--- src/rtl/rom_fetch_pkg.sv ---
// rom_fetch_pkg: shared types and constants for the boot ROM instruction fetch unit
package rom_fetch_pkg;

    localparam logic [31:0] ROM_WORD_BYTES = 32'd4;

    typedef struct packed {
        logic [31:0] pc;
        logic [31:0] instr;
    } fetch_entry_t;

    function automatic logic [31:0] word_align(input logic [31:0] addr);
        return {addr[31:2], 2'b00};
    endfunction

endpackage

--- src/rtl/rom_fetch_buffer.sv ---
// rom_fetch_buffer: prefetch FIFO of fetched {pc, instr} entries with single-cycle flush
module rom_fetch_buffer
    import rom_fetch_pkg::*;
#(
    parameter int DEPTH = 4
) (
    input  logic                     clock,
    input  logic                     reset,
    input  logic                     push,
    input  fetch_entry_t             push_data,
    input  logic                     pop,
    input  logic                     flush,
    output fetch_entry_t             head,
    output logic [$clog2(DEPTH):0]   count,
    output logic                     empty,
    output logic                     full
);

    localparam int AW = $clog2(DEPTH);

    fetch_entry_t  mem [DEPTH];
    logic [AW-1:0] rd_ptr;
    logic [AW-1:0] wr_ptr;

    assign empty = count == '0;
    assign full  = count == (AW+1)'(DEPTH);
    assign head  = empty ? '0 : mem[rd_ptr];

    // entry storage; stale contents are harmless because the head is masked while empty
    always_ff @(posedge clock) begin
        if (push && !flush) mem[wr_ptr] <= push_data;
    end

    // pointers wrap naturally since DEPTH is a power of two
    always_ff @(posedge clock or negedge reset) begin
        if (!reset) begin
            rd_ptr <= '0;
            wr_ptr <= '0;
            count  <= '0;
        end else if (flush) begin
            rd_ptr <= '0;
            wr_ptr <= '0;
            count  <= '0;
        end else begin
            if (push) wr_ptr <= wr_ptr + AW'(1);
            if (pop) rd_ptr <= rd_ptr + AW'(1);
            count <= count + (AW+1)'(push) - (AW+1)'(pop);
        end
    end

endmodule

--- src/rtl/rom_fetch.sv ---
// rom_fetch: sequential instruction fetch from the boot ROM into a prefetch FIFO, one request in flight
module rom_fetch
    import rom_fetch_pkg::*;
#(
    parameter int          DEPTH    = 4,
    parameter logic [31:0] RESET_PC = 32'h00000000
) (
    input  logic        clock,
    input  logic        reset,
    input  logic        fetch_redirect,
    input  logic [31:0] fetch_target,
    output logic        fetch_valid,
    output logic [31:0] fetch_pc,
    output logic [31:0] fetch_instr,
    input  logic        fetch_ready,
    output logic        rom_valid,
    output logic        rom_instr,
    output logic [31:0] rom_addr,
    input  logic [31:0] rom_rdata,
    input  logic        rom_ready
);

    localparam int CW = $clog2(DEPTH) + 1;

    logic [31:0]   req_pc;
    logic [31:0]   resp_pc;
    logic          outstanding;
    logic [CW-1:0] count;
    logic          empty;
    logic          full;
    logic          resp;
    logic          pop;
    fetch_entry_t  push_data;
    fetch_entry_t  head;

    // issue only when the in-flight word is guaranteed a FIFO slot; same-cycle pops are not credited
    assign rom_valid   = reset && !fetch_redirect && (count + CW'(outstanding) < CW'(DEPTH));
    assign rom_instr   = 1'b1;
    assign rom_addr    = word_align(req_pc);
    assign resp        = rom_ready && outstanding && !fetch_redirect;
    assign fetch_valid = !empty && !fetch_redirect;
    assign pop         = fetch_valid && fetch_ready;
    assign push_data   = '{pc: resp_pc, instr: rom_rdata};
    assign fetch_pc    = head.pc;
    assign fetch_instr = head.instr;

    rom_fetch_buffer #(.DEPTH(DEPTH)) u_buffer (
        .clock     (clock),
        .reset     (reset),
        .push      (resp && !full),
        .push_data (push_data),
        .pop       (pop),
        .flush     (fetch_redirect),
        .head      (head),
        .count     (count),
        .empty     (empty),
        .full      (full)
    );

    // PC walk and outstanding-request tracking; redirect overrides issue and response
    always_ff @(posedge clock or negedge reset) begin
        if (!reset) begin
            req_pc      <= RESET_PC;
            resp_pc     <= RESET_PC;
            outstanding <= 1'b0;
        end else if (fetch_redirect) begin
            req_pc      <= word_align(fetch_target);
            outstanding <= 1'b0;
        end else if (rom_valid) begin
            resp_pc     <= req_pc;
            req_pc      <= req_pc + ROM_WORD_BYTES;
            outstanding <= 1'b1;
        end else if (resp) begin
            outstanding <= 1'b0;
        end
    end

endmodule

--- config.mk ---
export PLATFORM = ihp-sg13g2
export DESIGN_NAME = rom_fetch
export DESIGN_NICKNAME = d
export VERILOG_FILES = /design/src/rtl/rom_fetch_pkg.sv /design/src/rtl/rom_fetch_buffer.sv /design/src/rtl/rom_fetch.sv
export SDC_FILE = /design/constraint.sdc
export NUM_CORES = 1
export LEC_CHECK = 0
export ABC_CLOCK_PERIOD_IN_PS = 1680
export BUFFER_PORTS_ARGS = -buffer_cell sg13g2_buf_2
export CAP_MARGIN = 20
export CORE_ASPECT_RATIO = 0.5
export CORE_MARGIN = 18
export CORE_UTILIZATION = 55
export DETAILED_ROUTE_END_ITERATION = 10
export PLACE_DENSITY = 0.78
export SLEW_MARGIN = 10
export SYNTH_ARGS = -nofsm -noshare
export SYNTH_HDL_FRONTEND = slang
export SYNTH_SLANG_ARGS = --single-unit
--- constraint.sdc ---
create_clock -name clock -period 1.68 [get_ports clock]
set_clock_uncertainty 0.1 [all_clocks]
set_input_delay 0.336 -clock clock [delete_from_list [all_inputs] [get_ports clock]]
set_output_delay 0.336 -clock clock [all_outputs]
set_load 0.01 [all_outputs]
==> results of run 1 <==
[worst min-delay path: cells and delay by family]
| family | cells | cell delay, ns |
|---|---|---|
| buf+inv | 1 | 0.06 |
| compound gates | 1 | 0.04 |
| simple gates | 1 | 0.04 |
[where the power goes]
group,switching (W),internal [W]
logic,0.000946,0.00174
registers,0.000509,0.0116
clock network,0.00217,0.00425
total,0.00363,0.0175
[layout by cell type, fill, tap and decap left out, types with 25 or more instances in the layout]
cell type	instances
buf_1	53
buf_16	51
buf_2	193
buf_8	25
dfrbpq_1	312
mux2_1	280
mux4_1	62
nand2_1	43
nor2b_1	61
o21ai_1	29
tiehi	249
xnor2_1	25
[Yosys cell counts (all sizes together)]
library cell | count | area share (%)
o21ai | 29 | 0.99
inv | 10 | 0.20
nand4 | 11 | 0.45
tiehi | 1 | 0.027
nand2b | 4 | 0.14
nand2 | 43 | 1.2
and2 | 4 | 0.14
or2 | 2 | 0.075
nor2 | 10 | 0.30
or3 | 1 | 0.048
a21oi | 7 | 0.26
and3 | 4 | 0.19
xnor2 | 25 | 1.4
nand3 | 10 | 0.34
xor2 | 9 | 0.49
nor2b | 64 | 2.2
nand3b | 2 | 0.095
or4 | 1 | 0.054
nor3 | 12 | 0.49
buf | 83 | 4.1
mux4 | 62 | 8.9
nor4 | 13 | 0.57
mux2 | 281 | 19
dfrbpq | 316 | 58
tielo | 1 | 0.027
a22oi | 1 | 0.041
a21o | 1 | 0.048
and4 | 5 | 0.27
[what timing repair did]
action                     in CTS  in global routing
setup endpoints to repair      56                 80
gates resized for setup        27                 22
pin swaps                       2                  1
setup buffers                   3                  1
[sequential cells by signal, summed over array words and instances (netlist names)]
name / count
outstanding: 1
req_pc: 30
resp_pc: 30
u_buffer.count: 3
u_buffer.mem: 248
u_buffer.rd_ptr: 2
u_buffer.wr_ptr: 2
[routing by layer]
layer / track usage (%) / vias to the layer above / routed length, um
Metal3: 14.8 / 130 / 20500
Metal5: 0 / - / 0
Metal4: 0.137 / 0 / 765
Metal2: 23.5 / 4123 / 26600
Metal1: - / 4727 / -
[metrics by stage]
stage / util (%) / instances / power, W / setup TNS [ns] / worst slack [ns]
floorplan: - / 1263 / 0.0138 / 0 / 0.297
global placement: 64.3 / 1471 / 0.0146 / 0 / 0.0393
detailed placement: 64.3 / 1471 / 0.0147 / 0 / 0.0231
CTS: 69.4 / 1523 / 0.0212 / -0.00620 / -0.00338
global route: 69.7 / 1523 / 0.0218 / -0.0000804 / -0.0000804
finish: 69.7 / 1523 / 0.0212 / 0 / 0.0739
[cell type report]
type                            instances  area (um^2)  share of cell area (%)
Timing Repair Buffer                  293         3110                    9.48
Clock inverter                          1         10.9                  0.0332
Inverter                               10         54.4                   0.166
Tie cell                              253         1840                    5.60
Sequential cell                       316        15500                    47.2
Multi-Input combinational cell        601        10100                    30.7
Clock buffer                           49         2220                    6.78
[path summary, 6_finish.rpt]
check                                         from            endpoint  slack, ns  depth (start not counted)
worst min-delay path               fetch_target[8]           req_pc[8]       0.14                          3
min in group asynchronous                    reset         outstanding       0.19                          1
worst min register to register  u_buffer.mem[0][6]  u_buffer.mem[0][6]       0.22                          1
worst max register to register   u_buffer.count[0]          resp_pc[3]       0.12                          6
max in group asynchronous                    reset         resp_pc[17]       0.34                          5
worst max-delay path            u_buffer.rd_ptr[0]        fetch_pc[24]       0.07                          5
[cell families (layout without fill, tap and decap cells)]
kind of cell              after synthesis  after routing  share of synthesized area, %
muxes                                 343            343                          28.0
and+or+nand+nor                       186            186                          6.50
AOI/OAI and AO/OA                      38             38                          1.33
buffers and inverters                  93            353                          4.26
other                                   2            253                        0.0544
DFF                                   316            316                          58.0
xor gates and xnor gates               34             34                          1.85
==> run_results.csv, run 1 <==
group,metric,value,unit
floorplanning,io_pins,168,
sta,slew_headroom,88.9,%
worst_setup_path,critPathMostFrequentCell,"buf_2",
min_path,hp-class,"input pin to flop",
sta,slew_violations,0,
worst_setup_path,cp-start-kind,"flop",
cts,clkLatencyLatePin,0.26,ns
worst_setup_path,worstPathArrival,1.17,ns
grt,grt_overflow,0,
grt,grt_first_pass_wirelength,74.0,mm
placed_design,port_buffers,160,
floorplanning,die_x,347,um
layout,diodes,0,
flow_run,max-cap-violations,0,
grt,grt_usage,9.36,%
sta,max_freq,623,MHz
outcome,status,"complete, no violations",
grt,grt_pass1_vias,10000,
floorplanning,core,0.0470,mm^2
synth,ys_seq_elements,316,
cts,cts_tree,"done",
worst_setup_path,max_stage_delay,0.25,ns
floorplanning,start_util,56.7,%
route,drc_errors,0,
sta,hold_slack,0.139,ns
placed_design,gp_congestion,0.528,
route,wl,47.9,mm
sta,min_period,1.61,ns
worst_setup_path,cp.buffers_inverters,3,
worst_setup_path,worstSetupEndpointType,"output port",
sta,worst_pin_slew,0.279,ns
cts,cts_max_level,3,
placed_design,dpl.hpwl,36.6,mm
sta,hold_viol,0,
worst_setup_path,cp_max_fo,5,
sta,rsz0062_at_grt,"true",
layout,drive_above_1_share,20.2,%
pwr,powerDensity,646,mW/mm^2
layout,nNetsFinal,1593,
cts,cts_sinks,316,
floorplanning,die_area,0.0666,mm^2
layout,area_delta_synth_final,22.9,%
route,drt-initial-drc-count,374,
route,first_pass_iters,4,
route,post_drt_via_cell_ratio,5.90,
layout,post-route-cell-area,0.0328,mm^2
grt,grt_max_degree,9,
cts,cts_root_buffer,"buf_16",
synth,avgSynthCellArea,26.4,um^2
synth,netlist_area,0.0267,mm^2
floorplanning,tap_cells,0,
route,ant_nets,0,
sta,finalCritPeriodShare,95.6,%
route,num_vias,8980,
synth,yosysWarnings,1,
route,wl_per_cell,31.4,um
pwr,p_leak,1160,nW
floorplanning,rows,40,
cts,hold_buffers,0,
worst_setup_path,required,1.24,ns
synth,synthDistinctLibCells,37,
cts,cts.path.max_buffers,3,
grt,antenna_found_initial,0,
worst_setup_path,worstSetupPathType,"flop to output port",
synth,netlist_instances,1012,
sta,drv_fanout,0,
sta,setup_viol,0,
worst_setup_path,slowest_stage,"mux4_1",
worst_setup_path,critPathTopFamily,"buffers and inverters",
cts,cts_buffers,49,
worst_setup_path,path_cells,"buf_2 > buf_4 > mux4_1 > nor2b_1 > buf_2",
synth,ys_seq_area_share,58.0,%
placed_design,placed_area,0.0303,mm^2
layout,fillers,1927,
pwr,ir_drop,12.1,mV
cts,clkTransAtPathRegs,0.02,ns
floorplanning,chipHeight,192,um
No activity file was read; power rests on OpenSTA's default activity.
==> inputs of run 2 (changes only) <==
--- a/config.mk
+++ b/config.mk
@@ -6,13 +6,13 @@
 export NUM_CORES = 1
 export LEC_CHECK = 0
 export ABC_CLOCK_PERIOD_IN_PS = 1680
-export BUFFER_PORTS_ARGS = -buffer_cell sg13g2_buf_2
 export CAP_MARGIN = 20
 export CORE_ASPECT_RATIO = 0.5
 export CORE_MARGIN = 18
 export CORE_UTILIZATION = 55
 export DETAILED_ROUTE_END_ITERATION = 10
-export PLACE_DENSITY = 0.78
+export DONT_BUFFER_PORTS = 1
+export PLACE_DENSITY = 0.74
 export SLEW_MARGIN = 10
 export SYNTH_ARGS = -nofsm -noshare
 export SYNTH_HDL_FRONTEND = slang
==> constraint.sdc (replaced) <==
create_clock -name clock -period 1.68 [get_ports clock]
set_clock_uncertainty 0.1 [all_clocks]
set_input_delay 0.168 -clock clock [delete_from_list [all_inputs] [get_ports clock]]
set_output_delay 0.168 -clock clock [all_outputs]
set_load 0.01 [all_outputs]
==> run_results.csv, run 2 (synthesis results as in run 1) <==
group,metric,value,unit
outcome,status,"finished with violations",
outcome,violations,"max-fanout violations",
layout,diodes,0,
route,drt-initial-drc-count,297,
worst_setup_path,slowest_stage,"mux2_1",
layout,nNetsFinal,1506,
cts,cts.path.max_buffers,3,
sta,hold_slack,0.0326,ns
min_path,hp-class,"input pin to asynchronous set/reset pin",
grt,grt_usage,9.09,%
worst_setup_path,worstSetupEndpointType,"output port",
sta,slew_headroom,83.7,%
grt,grt_first_pass_wirelength,71.0,mm
floorplanning,die_area,0.0666,mm^2
pwr,p_leak,1190,nW
worst_setup_path,cp-start-kind,"flop",
cts,cts_buffers,49,
route,wl_per_cell,32.8,um
placed_design,port_buffers,0,
grt,grt_pass1_vias,9583,
cts,cts_sinks,316,
worst_setup_path,worstPathArrival,1.29,ns
worst_setup_path,worstSetupPathType,"flop to output port",
worst_setup_path,cp_max_fo,8,
layout,fin_util,68.5,%
sta,max_freq,641,MHz
route,post_drt_via_cell_ratio,6.02,
placed_design,gp_congestion,0.529,
route,ant_nets,0,
layout,final_common_cell,"dfrbpq_1",
sta,setup_tns,0,ns
route,wl,47.1,mm
layout,layout.cells.non_filler,1436,
floorplanning,rows,40,
layout,fillers,1926,
layout,drive_above_1_share,7.94,%
pwr,ir_drop,9.77,mV
sta,setup_viol,0,
floorplanning,chipHeight,192,um
grt,grt_max_degree,73,
sta,finalCritPeriodShare,92.9,%
cts,cts_root_buffer,"buf_16",
layout,top_register,"u_buffer.mem",
placed_design,dpl.hpwl,34.2,mm
layout,area_delta_synth_final,20.8,%
floorplanning,die_x,347,um
sta,drv_fanout,3,
sta,hold_viol,0,
floorplanning,start_util,56.7,%
route,first_pass_iters,4,
worst_setup_path,path_cells,"and3_1 > mux2_1 > nor2_2 > buf_8 > buf_1",
route,num_vias,8640,
floorplanning,core,0.0470,mm^2
sta,min_period,1.56,ns
worst_setup_path,required,1.41,ns
worst_setup_path,max_stage_delay,0.26,ns
layout,mostFrequentLayoutCells,"dfrbpq_1 (314), mux2_1 (280), tiehi (249)",
layout,reg_top3,"u_buffer.mem: 248 flops, req_pc: 30 flops, resp_pc: 30 flops",
flow_run,max-cap-violations,0,
grt,grt_overflow,0,
cts,cts_tree,"done",
route,drc_errors,0,
sta,worst_pin_slew,0.409,ns
pwr,powerDensity,649,mW/mm^2
layout,largest_reg_flops,248,
cts,clkTransAtPathRegs,0.02,ns
cts,clkLatencyLatePin,0.27,ns
floorplanning,io_pins,168,
grt,antenna_found_initial,0,
sta,rsz0062_at_grt,"true",
cts,cts_max_level,3,
placed_design,dp.cells,1297,
floorplanning,tap_cells,0,
sta,slew_violations,0,
pwr,power,0.0209,W
-- run 2: stage by stage --
stage          setup slack (ns)  cell area, um^2
2_1_floorplan             0.342            28500
3_3_place_gp              0.127            28600
3_5_place_dp             0.0643            28600
4_1_cts                 0.00558            32000
5_1_grt                -0.00537            32200
6_report                  0.119            32200
-- run 2: area by class of cell --
| cell class | instances | area, um^2 | area share, % |
|---|---|---|---|
| clock buffers | 49 | 2220 | 6.90 |
| tie cells | 253 | 1840 | 5.70 |
| repair buffers | 206 | 2560 | 7.94 |
| clock inverters | 1 | 10.9 | 0.0338 |
| inverters | 10 | 54.4 | 0.169 |
| multi-input cells | 601 | 10100 | 31.2 |
| flip-flops and latches | 316 | 15500 | 48.0 |
-- run 2: per-layer routing --
metal | track usage (%) | vias to the layer above | wire length [um]
Metal4 | 0.0326 | 4 | 648
Metal1 | - | 4556 | -
Metal2 | 22.4 | 3981 | 25600
Metal3 | 14.8 | 99 | 20900
Metal5 | 0 | - | 9
-- run 2: power breakdown --
group          switching (W)  internal [W]  total [W]
clock network        0.00217       0.00425    0.00642
logic               0.000861       0.00156    0.00242
registers           0.000505        0.0116     0.0121
total                0.00354        0.0174     0.0209
-- run 2: timing repair --
item | in CTS | in global routing
endpoints found under the setup margin | 59 | 66
gates resized for setup | 2 | 8
hold buffers | 72 | 3
pin swaps | 1 | 2
setup buffers | 2 | 2
endpoints found under the hold margin | 234 | 14
-- run 2: worst max-delay path: cells and delay by family, from the launching register on --
family / cells / cell delay (ns)
flops: 1 / 0.24
mux: 1 / 0.26
buf+inv: 2 / 0.22
simple gates: 2 / 0.31
-- run 2: final timing paths --
kind | start | endpoint | slack [ns] | cells past startpoint
max | u_buffer.count[0] | rom_valid | 0.12 | 5
min | reset | req_pc[8] | 0.03 | 1
max reg2reg | outstanding | u_buffer.mem[0][14] | 0.12 | 8
min reg2reg | u_buffer.mem[1][17] | u_buffer.mem[1][17] | 0.21 | 1
max in group asynchronous | reset | resp_pc[12] | 0.80 | 1
min in group clock | fetch_ready | u_buffer.count[1] | 0.05 | 3
